`src/rtl/pkt_ctrl_tdma.sv`:
```
// EER-RL node controller: registered packet decode pulses, TDMA slot counter,
// and a carrier-sense / random-backoff transmit FSM that gates the radio.
module pkt_ctrl_tdma #(
  parameter int WORD_WIDTH   = 16,
  parameter int NUM_SLOTS    = 8,
  parameter int MAX_HOPS     = 4,
  parameter int CCA_CYCLES   = 4,
  parameter int MAX_RETRIES  = 3,
  parameter int BACKOFF_BITS = 4
) (
  input  logic                  clk,
  input  logic                  rst,
  input  logic                  pkt_valid,
  input  logic [2:0]            fPacketType,
  input  logic [WORD_WIDTH-1:0] fHopsFromCH,
  input  logic [WORD_WIDTH-1:0] fChosenCH,
  input  logic [WORD_WIDTH-1:0] destinationID,
  input  logic [WORD_WIDTH-1:0] myNodeID,
  input  logic                  role,
  input  logic [WORD_WIDTH-1:0] chosenCH,
  input  logic                  iHaveData,
  input  logic                  channel_clear,
  input  logic                  slot_tick,
  input  logic [WORD_WIDTH-1:0] myTimeslot,
  input  logic                  tx_done,
  output logic                  en_KCH,
  output logic                  en_MNI,
  output logic                  en_QTU_FMB,
  output logic                  en_neighborTable,
  output logic                  en_reward,
  output logic                  iAmDestination,
  output logic                  okToSend,
  output logic                  tx_fail,
  output logic [WORD_WIDTH-1:0] slot_cnt
);

  localparam int CW = (CCA_CYCLES > 1) ? $clog2(CCA_CYCLES) : 1;
  localparam int RW = (MAX_RETRIES > 0) ? $clog2(MAX_RETRIES + 1) : 1;
  localparam int BW = BACKOFF_BITS + 1;
  localparam logic [CW-1:0]         CCA_LAST  = CW'(CCA_CYCLES - 1);
  localparam logic [RW-1:0]         RETRY_MAX = RW'(MAX_RETRIES);
  localparam logic [WORD_WIDTH-1:0] SLOT_LAST = WORD_WIDTH'(NUM_SLOTS - 1);
  localparam logic [WORD_WIDTH-1:0] HOPS_LIM  = WORD_WIDTH'(MAX_HOPS);

  typedef enum logic [2:0] {
    IDLE, WAIT_SLOT, SENSE, BACKOFF, SEND, FAIL
  } state_t;

  state_t                  state_q, state_d;
  logic [CW-1:0]           cca_q, cca_d;
  logic [RW-1:0]           retry_q, retry_d;
  logic [BW-1:0]           bo_q, bo_d;
  logic [WORD_WIDTH-1:0]   slot_q, slot_d, slot_nxt;
  logic [15:0]             lfsr_q, lfsr_d;
  logic [5:0]              dec_q, dec_d;
  logic [BW-1:0]           bo_load;
  logic                    in_slot;
  logic                    match, dest;
  logic                    t_hb, t_che, t_inv, t_mr, t_cht, t_data, t_sos;

  always_ff @(posedge clk or posedge rst) begin
    if (rst) begin
      state_q <= IDLE;
      cca_q   <= '0;
      retry_q <= '0;
      bo_q    <= '0;
      slot_q  <= '0;
      lfsr_q  <= 16'hACE1;
      dec_q   <= '0;
    end else begin
      state_q <= state_d;
      cca_q   <= cca_d;
      retry_q <= retry_d;
      bo_q    <= bo_d;
      slot_q  <= slot_d;
      lfsr_q  <= lfsr_d;
      dec_q   <= dec_d;
    end
  end

  // Packet decode; reserved type 111 matches no flag so everything stays low
  always_comb begin
    match  = (fChosenCH == chosenCH);
    dest   = (destinationID == myNodeID);
    t_hb   = (fPacketType == 3'b000);
    t_che  = (fPacketType == 3'b001);
    t_inv  = (fPacketType == 3'b010);
    t_mr   = (fPacketType == 3'b011);
    t_cht  = (fPacketType == 3'b100);
    t_data = (fPacketType == 3'b101);
    t_sos  = (fPacketType == 3'b110);
    dec_d  = '0;
    if (pkt_valid) begin
      dec_d[5] = t_inv;
      dec_d[4] = t_hb | t_che | (t_cht & dest);
      dec_d[3] = (t_mr | t_data | t_sos) & match;
      dec_d[2] = (t_mr | t_data | t_sos) & match;
      dec_d[1] = t_hb
               | (t_inv & (fHopsFromCH < HOPS_LIM))
               | ((t_mr | t_cht) & role)
               | ((t_data | t_sos) & (dest | iHaveData));
      dec_d[0] = dest & (fPacketType != 3'b111);
    end
  end

  always_comb begin
    slot_nxt = (slot_q == SLOT_LAST) ? '0 : slot_q + 1'b1;
    slot_d   = slot_tick ? slot_nxt : slot_q;
    in_slot  = (slot_q == myTimeslot);
    lfsr_d   = {lfsr_q[14:0], lfsr_q[15] ^ lfsr_q[13] ^ lfsr_q[12] ^ lfsr_q[10]};
    bo_load  = {1'b0, lfsr_q[BACKOFF_BITS-1:0]} + BW'(1);
  end

  always_comb begin
    state_d = state_q;
    cca_d   = cca_q;
    retry_d = retry_q;
    bo_d    = bo_q;
    case (state_q)
      IDLE: begin
        retry_d = '0;
        cca_d   = '0;
        if (iHaveData) state_d = WAIT_SLOT;
      end
      WAIT_SLOT: begin
        if (!iHaveData) begin
          state_d = IDLE;
        end else if (in_slot) begin
          state_d = SENSE;
          cca_d   = '0;
        end
      end
      SENSE: begin
        // Slot exit outranks both the clear and busy outcomes
        if (slot_tick && (slot_nxt != myTimeslot)) begin
          state_d = WAIT_SLOT;
          cca_d   = '0;
        end else if (channel_clear) begin
          if (cca_q == CCA_LAST) state_d = SEND;
          else                   cca_d   = cca_q + 1'b1;
        end else if (retry_q == RETRY_MAX) begin
          state_d = FAIL;
        end else begin
          retry_d = retry_q + 1'b1;
          bo_d    = bo_load;
          state_d = BACKOFF;
        end
      end
      BACKOFF: begin
        if (!in_slot) begin
          state_d = WAIT_SLOT;
          cca_d   = '0;
        end else if (bo_q == BW'(1)) begin
          state_d = SENSE;
          cca_d   = '0;
        end else begin
          bo_d = bo_q - 1'b1;
        end
      end
      SEND: begin
        if (tx_done) begin
          state_d = IDLE;
          retry_d = '0;
        end
      end
      FAIL: begin
        state_d = IDLE;
        retry_d = '0;
      end
      default: state_d = IDLE;
    endcase
  end

  assign {en_KCH, en_MNI, en_QTU_FMB, en_neighborTable, en_reward, iAmDestination} = dec_q;
  assign okToSend = (state_q == SEND);
  assign tx_fail  = (state_q == FAIL);
  assign slot_cnt = slot_q;

endmodule

```
`config.mk`:
```
export PLATFORM = ihp-sg13g2
export DESIGN_NAME = pkt_ctrl_tdma
export DESIGN_NICKNAME = d
export VERILOG_FILES = /design/src/rtl/pkt_ctrl_tdma.sv
export SDC_FILE = /design/constraint.sdc
export NUM_CORES = 1
export LEC_CHECK = 0
export ABC_AREA = 0
export BUFFER_PORTS_ARGS = -buffer_cell sg13g2_buf_2
export CELL_PAD_IN_SITES_DETAIL_PLACEMENT = 0
export CELL_PAD_IN_SITES_GLOBAL_PLACEMENT = 1
export CORE_UTILIZATION = 36
export DETAILED_ROUTE_END_ITERATION = 12
export PLACE_DENSITY = 0.8
export REMOVE_ABC_BUFFERS = 1
export SYNTH_ARGS = -nofsm -noshare
export SYNTH_HDL_FRONTEND = slang
export SYNTH_SLANG_ARGS = --single-unit
```
`constraint.sdc`:
```
create_clock -name clk -period 1.5 [get_ports clk]
set_input_delay 0.15 -clock clk [delete_from_list [all_inputs] [get_ports clk]]
set_output_delay 0.15 -clock clk [all_outputs]
set_load 0.05 [all_outputs]
```
==> metrics list, run 1 <==
- Result of the run: complete, but fails checks
* Violations in the final reports: setup timing
- DRC Markers: 0
- For this run, the detailed router's first-pass iteration total came to 4.
* Die X-Extent: 166 um
* Data required, critical path: 1610 ps
* Tap cell count: 0
* Antenna violations before repair: 0
* Vias in the first global route: 3501
- Mean post-synth cell area: 15.4 um^2
- The worst hold path was traced through 2 stages.
* Share of cells above drive strength 1: 28.4%
* Pwr Density: 505 nW/um^2
- STA puts the critical path data arrival time at 1790 ps.
- STA classifies the critical path endpoint as a register.
* Worst slew pin tran: 278 ps
* RSZ-0062 raised after global routing: true
- Max Buffers Root-to-Sink: 2
* Final weighted congestion in routability-driven placement: 0.581
- Combined area of all synthesized cells: 6160 um^2
* Metal3 demand-to-capacity share in global routing: 9.85%
- Core region area: 16700 um^2
- The synthesized design spends more area on one cell type than any other, namely sg13g2_dfrbpq_1.
- In this run the static leakage power is 577 nW.
- Fraction of the cycle the final worst path needs: 112%
* Metal4 demand-to-capacity share in global routing: 0.115%
* Most used standard cells in the synthesized netlist: 52 x sg13g2_xnor2_1, 49 x sg13g2_dfrbpq_1, 29 x sg13g2_inv_1
- Summing the sequential cell areas from Yosys gives 39.0% of the chip area.
* Total Routing Usage GR: 7.07%
- Hold Fails Final Rpt: 0
* Clock slew seen by the registers of the worst setup and hold paths: 60 ps
* Area delta synth->final: 30.5%
- Setup violations remaining at the end of the flow were counted as 12.
* Post-route antenna net violation count: 0
- Clock tree from TritonCTS: built
- The first global-routing pass estimated 22600 um of wire.
- Final-layout worst hold slack: 85.9 ps
* Total number of vias: 3414
- In the global route stage, Metal2 resource usage came out at 19.5%.
- Register-to-Register Path Depth: 10
- Crit Path Category: reg2reg
* Number of clock sinks: 49
* Final critical path time including I/O delays and setup: 1680 ps
- At the placement stage, the worst setup path has a slack of -177 ps.
- I/O pin count: 131
- Die height: 166 um
* Effective utilization at floorplan: 36.8%
- Yosys instantiated no cell more often than sg13g2_xnor2_1.
- CTS built an H-tree with a depth of 3.
- Max-fanout violation count: 0
* GRT Residual Overflow: 0
* Max-cap viol count: 0
- For this run, the share of the core covered by cells in the final layout is 48.1%.
- Ratio of routed vias to standard cells: 5.54
- After synthesis the netlist holds a flip-flop and latch count of 49.
* Port Buffers: 128
- The max-slew violation count is 0.
- The initialized floorplan defines 34 standard-cell rows.
- Along the worst path, the maximum fanout reaches 6.
* Worst min path class: in2reg
- Pin count of the biggest net entering global routing: 9
- Fraction of synthesized cell area taken by the top area cell type: 39.0%
* Routed WL: 14400 um
* Yosys cell types: 31
* Type of origin of the critical path: register
- The setup check on the worst reg-to-reg path leaves a slack of -180 ps.
- Overall die area: 27500 um^2
* Maximum achievable frequency: 0.596 GHz
- The layer flagged by global routing as most heavily used is Metal2.
- Most frequently used flop master after synthesis: sg13g2_dfrbpq_1
- Accumulated negative setup slack: -1540 ps
- Total power draw: 4.05 mW
- The worst pin sits at a relative slew slack of 88.9%.
* Cts bufs inserted: 9
- The clock arrives with 9.97 ps of skew.
- DR WL/cell: 23.4 um
- The clock reaches the later pin of the worst-skew pair after 240 ps.
* Cell chosen for the clock root: sg13g2_buf_4
- Antenna diode count: 0
- Sorting the synthesized cells by area gives the leading types as sg13g2_dfrbpq_1 39%, sg13g2_xnor2_1 12%, sg13g2_xor2_1 5.2%, sg13g2_o21ai_1 4.0%, sg13g2_nand3_1 3.5%.
* Total Nets Final: 718
- After layout, the worst setup slack is -178 ps.
* Peak VDD IR: 7030 uV
* Count of synthesis-stage warnings from yosys: 1
- The first routing iteration left 187 violations.
- Counting every instance in the synthesized netlist gives 400.
- DP Wirelength: 11900 um
==> registers in the layout (all words and copies together) (netlist names) <==
signal and cells:
lfsr_q 16, slot_cnt 16, bo_q 5, dec_q 5, state_q 3, cca_q 2
retry_q 2
==> cell families (layout without fill, tap and decap cells) <==
kind of cell / Yosys count / count (layout) / synth area share, %
compound gates: 55 / 55 / 9.04
buf+inv: 51 / 267 / 7.25
simple gates: 164 / 164 / 25.2
flops: 49 / 49 / 39.0
mux: 7 / 7 / 2.06
xor+xnor: 74 / 74 / 17.4
==> placed cells by master, fill, tap and decap left out <==
cell type        Yosys  layout
sg13g2_or2_1         1       1
sg13g2_dfrbpq_2      0       1
sg13g2_nor3_1       11       9
sg13g2_buf_1         6      69
sg13g2_o21ai_1      27      27
sg13g2_and2_1        8       8
sg13g2_and4_1        5       3
sg13g2_buf_2         6     147
sg13g2_and3_1        3       3
sg13g2_a21oi_1      11      11
sg13g2_and4_2        0       2
sg13g2_nor4_2        2       5
sg13g2_a22oi_1       7       7
sg13g2_xor2_1       22      22
sg13g2_nand3b_1      4       4
sg13g2_buf_8         5       2
sg13g2_nor2_2        0       1
sg13g2_or4_1         1       1
sg13g2_nand3_1      24      24
sg13g2_xnor2_1      52      52
sg13g2_nand2b_1     10      10
sg13g2_dfrbpq_1     49      48
sg13g2_nor2b_1      10      10
sg13g2_nor3_2        1       3
sg13g2_nand2_1      26      26
sg13g2_buf_4         5      13
sg13g2_inv_1        29      36
sg13g2_a221oi_1      5       5
sg13g2_nor2_1       23      22
sg13g2_mux2_1        7       7
sg13g2_nor4_1       15      12
sg13g2_and3_2        1       1
sg13g2_nand4_1      19      19
sg13g2_a21o_1        5       5
==> final timing paths <==
check	start	endpoint
min in group asynchronous	rst	slot_cnt[13]
max in group asynchronous	rst	dec_q[0]
hold / removal	pkt_valid	dec_q[1]
setup reg to reg	slot_cnt[4]	bo_q[2]
hold reg to reg	lfsr_q[6]	lfsr_q[7]
setup / recovery	slot_cnt[4]	bo_q[2]
==> area by class of cell <==
type | instances | area (um^2)
inverters | 29 | 158
clock inverters | 7 | 38.1
clock buffers | 9 | 131
multi-input cells | 300 | 3370
fillers | 1037 | 8680
repair buffers | 222 | 1940
flip-flops and latches | 49 | 2400
==> routing by layer <==
metal	up-vias	wire [um]	share of wire [%]
Metal1	1841	-	-
Metal2	1514	8550	59
Metal3	57	5630	39
Metal4	2	244	1.7
Metal5	-	5	0.035
==> where the power goes <==
part           switching (mW)  internal (mW)
Sequential             0.0925           1.99
Combinational           0.792          0.637
Clock                   0.309          0.236
==> metrics by stage <==
step | std cells | instance area (um^2)
3_3_place_gp | 580 | 7610
5_1_grt | 616 | 8040
4_1_cts | 612 | 7960
6_report | 616 | 8040
2_1_floorplan | 378 | 5870
3_5_place_dp | 580 | 7610
==> critical path, cell delays in order, from the launching register on <==
cell             delay (ps)
sg13g2_dfrbpq_1         200
sg13g2_nand4_1          180
sg13g2_buf_2            140
sg13g2_buf_2             90
sg13g2_o21ai_1           90
sg13g2_nand3b_1         140
sg13g2_a221oi_1         170
sg13g2_buf_2            130
sg13g2_and4_2           240
sg13g2_o21ai_1           90
sg13g2_a22oi_1           80
==> timing repair <==
action                     4_1_cts  5_1_grt
gates resized for setup         11        7
hold buffers                     0        0
setup buffers                   16        4
pin swaps                       18       16
setup endpoints to repair       12       17
(Power assumes the default switching activity.)
==> inputs of run 2 (changes only) <==
--- a/config.mk
+++ b/config.mk
@@ -9,9 +9,9 @@
 export BUFFER_PORTS_ARGS = -buffer_cell sg13g2_buf_2
 export CELL_PAD_IN_SITES_DETAIL_PLACEMENT = 0
 export CELL_PAD_IN_SITES_GLOBAL_PLACEMENT = 1
-export CORE_UTILIZATION = 36
+export CORE_UTILIZATION = 40
 export DETAILED_ROUTE_END_ITERATION = 12
-export PLACE_DENSITY = 0.8
+export PLACE_DENSITY = 0.84
 export REMOVE_ABC_BUFFERS = 1
 export SYNTH_ARGS = -nofsm -noshare
 export SYNTH_HDL_FRONTEND = slang
==> constraint.sdc (replaced) <==
create_clock -name clk -period 1.7 [get_ports clk]
set_input_delay 0.17 -clock clk [delete_from_list [all_inputs] [get_ports clk]]
set_output_delay 0.17 -clock clk [all_outputs]
set_load 0.05 [all_outputs]
==> run 2 against run 1 <==
The flow now finishes without violations. Die area down 7.9%. Wire length down 3.4%. Worst hold slack better by 28 ps.
==> metrics list, run 2 (same netlist as run 1, synthesis figures left out) <==
- The violation count after the first detailed-route iteration came to 254 (+36%).
- The detailed-router iteration count before antenna repair is 4 (unchanged).
* Number of clock sinks: 49 (unchanged)
* Cts bufs inserted: 9 (unchanged)
- The worst slew slack as a fraction of its limit came to 87.9% (-1.1 points).
- The number of antenna diodes was 0 (unchanged).
* CP cell instances: nand4_1 > buf_1 > nor4_2 > xnor2_1 > nor4_2 > and4_2 > o21ai_1 > a22oi_1
- Among the stages of the critical path, the cell type that occurs most often is sg13g2_nor4_2.
- The overall via count from detail_route was 3263 (-4.4%).
- The arrival time reported for the critical path endpoint was 1750 ps (-40 ps).
- Max Fanout on Critical Path: 6 (unchanged)
* Sum of Metal4 wire segment lengths after detailed routing: 306 um (+25%)
- The placer's final routability congestion estimate is 0.616 (+6.0%).
- The cell family contributing the most delay on the critical path is simple AND/OR/NAND/NOR gates.
- Effective utilization at floorplan: 41.3% (+4.4 points)
- Fraction of the cycle the final worst path needs: 97.1% (-15 points)
- Accumulated negative setup slack: 0 ps (+1540 ps)
- The clock insertion delay at the later pin of the skew report was 230 ps (about the same).
* Core region area: 14900 um^2 (-11%)
- The top-level port count was 131 (unchanged).
- The post-route minimum period came to 1650 ps (-27.0 ps).
- The longest individual stage delay on the worst path was 280 ps (+40 ps).
- Type of origin of the critical path: register
* Total Nets Final: 669 (-6.8%)
* Clock Skew: 8.12 ps (-1.85 ps)
* Clock H-tree levels: 3 (unchanged)
- Hold Fails Final Rpt: 0 (unchanged)
- The die span in y is 159 um (-4.0%).
- DRC Markers: 0 (unchanged)
* Antenna violations before repair: 0 (unchanged)
- The buffer and inverter count on the worst path was 1 (-2).
* Tap cell count: 0 (unchanged)
* DP Wirelength: 11600 um (-2.5%)
- Port Buffers: 128 (unchanged)
- Highest-count cells in the layout ignoring fill and taps: 139 x sg13g2_buf_2, 52 x sg13g2_xnor2_1, 41 x sg13g2_dfrbpq_1
- Worst slew pin tran: 305 ps (+26.5 ps)
* Total Routing Usage GR: 7.28% (+0.22 points)
* DR WL Metal3: 5800 um (+3.0%)
* CP endpoint kind: register
- The library cell used most frequently in the layout, excluding fill and tap cells, is sg13g2_buf_2.
- Max-cap viol count: 0 (unchanged)
- The global-route wire length before repair came to 21600 um (-4.4%).
- The endpoint required time on the critical path came to 1800 ps (+190 ps).
- Core Rows: 32 (-5.9%)
* Result of the run: finished clean
- Post-route antenna net violation count: 0 (unchanged)
- Hold Buf Count CTS: 0 (unchanged)
* Routed WL: 13900 um (-3.4%)
* Clock tree from TritonCTS: built
- Pin count of the biggest net entering global routing: 9 (unchanged)
* Peak VDD IR: 5130 uV (-27%)
* Final setup slack of the worst path: 48.8 ps (+227 ps)
* Worst min path class: in2reg
* Max-fanout violation count: 0 (unchanged)
- Setup repair after global routing could not meet its margin everywhere.
- Crit Path Category: reg2reg
* Setup Viol. Count Final: 0 (-12)
* Minimum setup slack after placement: 3.75 ps (+181 ps)
- The power density over cell area is 454 nW/um^2 (-10%).
- DR WL/cell: 24.6 um (+5.0%)
- The sum of routed wire segments on Metal2 came to 7840 um (-8.3%).
- The worst-case clock buffer depth came to 2 (unchanged).
- The area growth from synthesis to layout is 24.4%.
* Overall die area: 25300 um^2 (-7.9%)
* Cell chosen for the clock root: sg13g2_buf_4
- The fmax came to 0.606 GHz (+1.6%).
- Number of max-slew violations in the final report: 0 (unchanged)
- Cell with the largest stage delay on the worst path: sg13g2_and4_2
* GRT Residual Overflow: 0 (unchanged)
- The highest metal layer carrying signal wires in the routed design is Metal5.
- Ratio of routed vias to standard cells: 5.75 (+3.8%)
* Clock slew seen by the registers of the worst setup and hold paths: 50 ps (about the same)
- The number of global-route vias before repair is 3342 (-4.5%).
* Standby leakage power: 490 nW (-15%)
* Share of cells above drive strength 1: 30.3% (+1.9 points)
* Total power draw: 3.48 mW (-14%)
- Die X-Extent: 159 um (-4.0%)
## run 2: changes by cell type in the layout (fill, tap and decap cells not counted)
| cell | previous run | this run |
|---|---|---|
| sg13g2_buf_1 | 69 | 31 |
| sg13g2_buf_2 | 147 | 139 |
| sg13g2_buf_4 | 13 | 10 |
| sg13g2_dfrbpq_1 | 48 | 41 |
| sg13g2_dfrbpq_2 | 1 | 8 |
| sg13g2_nand2b_1 | 10 | 9 |
| sg13g2_nand2b_2 | 0 | 1 |
## run 2: metal layers
layer | vias to the layer above | GRT usage (%)
Metal1 | 1742 | -
Metal2 | 1456 | 18.8
Metal3 | 63 | 11.2
Metal4 | 2 | 0.0355
Metal5 | - | 0
## run 2: what timing repair did
item                                    4_1_cts  5_1_grt
setup buffers                                 1        9
gates resized for setup                       0       26
gates cloned                                  0        0
pin swaps                                     1       31
endpoints found under the setup margin        3       12
## run 2: layout make-up
cell class / instances / area [um^2]
clock buffer: 9 / 131
clock inverter: 7 / 38.1
inverter: 29 / 158
timing repair buffer: 173 / 1550
sequential: 49 / 2410
fill: 882 / 7260
multi-input combinational: 300 / 3370
## run 2: where the power goes
| part | switching, mW | internal, mW |
|---|---|---|
| sequential | 0.0932 | 1.76 |
| clock | 0.255 | 0.207 |
| combinational | 0.670 | 0.490 |
## run 2: worst register-to-register path, delay by kind of cell (launching register included)
family / cells / stage delay (ps)
xor+xnor: 1 / 150
buf+inv: 1 / 140
flops: 1 / 220
compound gates: 2 / 160
simple gates: 4 / 850
## run 2: path summary, 6_finish.rpt
check / end / cells past startpoint / startpoint / slack [ps]
min reg2reg: lfsr_q[9] / 0 / lfsr_q[8] / 200
min in group asynchronous: slot_cnt[4] / 2 / rst / 320
max: bo_q[2] / 8 / slot_cnt[10] / 50
max reg2reg: bo_q[2] / 8 / slot_cnt[10] / 50
min: dec_q[1] / 2 / pkt_valid / 110
max in group asynchronous: lfsr_q[2] / 4 / rst / 890
## run 2: through the flow
stage	hold WS [ps]	utilization, %	cell area (um^2)	cells
after detailed placement	187	48.9	7290	541
final	114	51.3	7660	567
after global placement	185	48.9	7290	541
after global routing	101	51.3	7660	567
after floorplan	184	-	5870	378
after CTS	98.6	50.1	7470	558
==> inputs of run 3 (changes only) <==
--- a/config.mk
+++ b/config.mk
@@ -7,9 +7,10 @@
 export LEC_CHECK = 0
 export ABC_AREA = 0
 export BUFFER_PORTS_ARGS = -buffer_cell sg13g2_buf_2
-export CELL_PAD_IN_SITES_DETAIL_PLACEMENT = 0
-export CELL_PAD_IN_SITES_GLOBAL_PLACEMENT = 1
-export CORE_UTILIZATION = 40
+export CAP_MARGIN = 20
+export CELL_PAD_IN_SITES_DETAIL_PLACEMENT = 2
+export CELL_PAD_IN_SITES_GLOBAL_PLACEMENT = 2
+export CORE_UTILIZATION = 32
 export DETAILED_ROUTE_END_ITERATION = 12
 export PLACE_DENSITY = 0.84
 export REMOVE_ABC_BUFFERS = 1
==> run 3 against run 2 <==
Core utilization fell by 10 points. Sequential share of layout area fell by 0.33 points. Global-route usage barely moved. Sequential cell count did not move. Clock power rose by 5.0%. Power rose by 2.7%. Worst setup slack got worse by 15 ps. Wire length rose by 23%. Non-clock buffer count rose by 8. Cell count rose by 1.4%. Largest cell class unchanged. Largest power group unchanged.
==> metrics list, run 3 (same netlist as run 1, synthesis figures left out) <==
- The power density over cell area was 462 nW/um^2 (+1.7%).
* Clock Skew: 8.77 ps (+0.649 ps)
- Final weighted congestion in routability-driven placement: 0.566 (-8.1%)
* CP endpoint kind: register
* Die height: 174 um (+9.2%)
- The most numerous cell type found on the critical path is sg13g2_nor4_2.
* Port Buffers: 128 (unchanged)
- DP Wirelength: 13800 um (+19%)
- Fraction of the cycle the final worst path needs: 98.0% (+0.87 points)
* Share of cells above drive strength 1: 30.1% (-0.25 points)
- Clock Power Share: 13.6% (+0.3 points)
- Number of clock sinks: 49 (unchanged)
- Crit Path Category: reg2reg
- Max Buffers Root-to-Sink: 2 (unchanged)
* Cell-internal power: 2.47 mW (+0.66%)
- The largest net degree at the start of global routing was 9 (unchanged).
- Cell chosen for the clock root: sg13g2_buf_4
- Antenna violations before repair: 0 (unchanged)
* Highest-count cells in the layout ignoring fill and taps: 140 x sg13g2_buf_2, 52 x sg13g2_xnor2_1, 42 x sg13g2_dfrbpq_1
* Fraction of the core area covered by cells at the end of the flow: 41.1% (-10 points)
- Max-cap viol count: 0 (unchanged)
* I/O pin count: 131 (unchanged)
- The number of antenna diodes is 0 (unchanged).
- The max-slew violation count is 0 (unchanged).
- Type of origin of the critical path: register
- TritonCTS built the clock tree.
* Die X-Extent: 174 um (+9.2%)
- The DRC violation count after routing was 0 (unchanged).
- The area inside the core boundary is 18800 um^2 (+26%).
- Insertion delay to the later sink of the worst-skew pair: 230 ps (about the same)
- Total Routing Usage GR: 7.29% (+0.0081 points)
- The count of endpoints failing setup in the final report was 0 (unchanged).
- Maximum achievable frequency: 0.600 GHz (-0.88%)
* Post-route antenna net violation count: 0 (unchanged)
- The final hold violation count came to 0 (unchanged).
- Total net switching power: 1.10 mW (+7.7%)
- The clock slew seen by the registers of the worst setup and hold paths was 50 ps (about the same).
- The area growth from synthesis to layout is 25.6%.
- On the critical path, the stage with the largest delay is an instance of sg13g2_and4_2.
- RSZ-0062 raised after global routing: true
* Fraction of power consumed by combinational cells: 34.8% (+1.4 points)
* Total iterations of the first detailed-routing run: 4 (unchanged)
- The ratio of routed vias to standard cells came to 5.83 (+1.3%).
- The switching fraction of total power is 30.7% (+1.4 points).
- In this run the worst hold path is classified as in2reg.
- Share of power burned in registers: 51.6% (-1.7 points)
- The slew at the pin with the worst max-slew slack came to 284 ps (-20.2 ps).
* Routed WL: 17100 um (+23%)
- The total die area was 30200 um^2 (+19%).
- The longest individual stage delay on the worst path was 290 ps (about the same).
- The signal on the critical path passes through nand4_1 > buf_2 > nor4_2 > xnor2_1 > nor4_2 > and4_2 > o21ai_1 > a22oi_1.
- The maximum fanout encountered on the critical timing path came to 6 (unchanged).
- The largest voltage drop on the vdd net was 34600 uV (+570%).
- The violation count after the first detailed-route iteration is 143 (-44%).
* Max-fanout violation count: 0 (unchanged)
- Leading cell type in the layout, fill and taps excluded: sg13g2_buf_2
- Effective utilization at floorplan: 32.7% (-8.5 points)
* Cell family with most CP delay: simple AND/OR/NAND/NOR gates
- The average wire per cell in the routed design came to 29.8 um (+21%).
* Cts bufs inserted: 9 (unchanged)
- GRT Residual Overflow: 0 (unchanged)
- Result of the run: finished clean
* Accumulated negative setup slack: 0 ps (unchanged)
* Rel. slew slack: 88.7% (+0.81 points)
- Final critical path time including I/O delays and setup: 1670 ps (+14.7 ps)
- The static leakage was 714 nW (+46%).
* Clock H-tree levels: 3 (unchanged)
* First-pass GRT wire length: 25400 um (+18%)
- Data required, critical path: 1800 ps (about the same)
- The buffer and inverter count on the worst path is 1 (unchanged).
- The number of global-route vias before repair came to 3716 (+11%).
- The number of well-tap cells placed is 0 (unchanged).
* Total number of vias: 3351 (+2.7%)
- The final-stage net count is 677 (+1.2%).
- Arrival time of data at the critical path endpoint: 1770 ps (+20 ps)
- Core Rows: 36 (+13%)
## run 3: cell count changes in the layout (fill, tap and decap cells not counted), sizes merged
cell and change:
buf +8
## run 3: final cells by class
type | count | area (um^2)
Clock inverter | 7 | 38.1
Sequential cell | 49 | 2410
Inverter | 29 | 158
Clock buffer | 9 | 131
Timing Repair Buffer | 181 | 1610
Fill cell | 1323 | 11100
Multi-Input combinational cell | 300 | 3380
## run 3: path summary, 6_finish.rpt
| check | start | to | slack [ps] | cells after the start |
|---|---|---|---|---|
| min in group asynchronous | rst | slot_cnt[14] | 190 | 2 |
| setup / recovery | slot_cnt[7] | bo_q[2] | 30 | 8 |
| max in group asynchronous | rst | lfsr_q[9] | 990 | 4 |
| setup reg to reg | slot_cnt[7] | bo_q[2] | 30 | 8 |
| hold / removal | pkt_valid | dec_q[1] | 110 | 2 |
| hold reg to reg | lfsr_q[8] | lfsr_q[9] | 200 | 0 |
## run 3: power groups by stage
stage          clock, mW  combinational, mW  sequential (mW)
2_1_floorplan          0              0.547             2.03
5_1_grt            0.547               1.37             1.86
3_3_place_gp           0               1.12             1.85
4_1_cts            0.493               1.18             1.84
3_5_place_dp           0               1.17             1.86
6_report           0.485               1.24             1.84
## run 3: what timing repair did
| item | CTS | global route |
|---|---|---|
| hold buffers | 0 | 0 |
| gates resized for setup | 2 | 23 |
| pin swaps | 5 | 28 |
| setup buffers | 2 | 12 |
| endpoints found under the setup margin | 7 | 12 |
## run 3: per-stage QoR
| step | total power [mW] | instance area, um^2 | cells | setup slack, ps | hold WS, ps |
|---|---|---|---|---|---|
| 6_report | 3.57 | 7740 | 575 | 34.1 | 111 |
| 5_1_grt | 3.78 | 7740 | 575 | -108 | 85.1 |
| 4_1_cts | 3.51 | 7540 | 563 | -1.07 | 97.8 |
| 3_5_place_dp | 3.02 | 7340 | 545 | -36.1 | 185 |
| 3_3_place_gp | 2.97 | 7340 | 545 | 23.7 | 184 |
| 2_1_floorplan | 2.58 | 5870 | 378 | -176 | 184 |
## run 3: worst register-to-register path, stage delays in order, from the launching register on
cell and delay [ps]:
sg13g2_dfrbpq_2 240, sg13g2_nand4_1 150, sg13g2_buf_2 130, sg13g2_nor4_2 160
sg13g2_xnor2_1 150, sg13g2_nor4_2 240, sg13g2_and4_2 290, sg13g2_o21ai_1 90
sg13g2_a22oi_1 90
## run 3: layer usage
| metal | track usage (%) | up-vias | wire (um) | part of all wire, % |
|---|---|---|---|---|
| Metal1 | - | 1758 | - | - |
| Metal5 | 0 | - | 0 | 0 |
| Metal3 | 9.78 | 44 | 6210 | 36 |
| Metal2 | 20.7 | 1549 | 10600 | 62 |
| Metal4 | 0 | 0 | 292 | 1.7 |
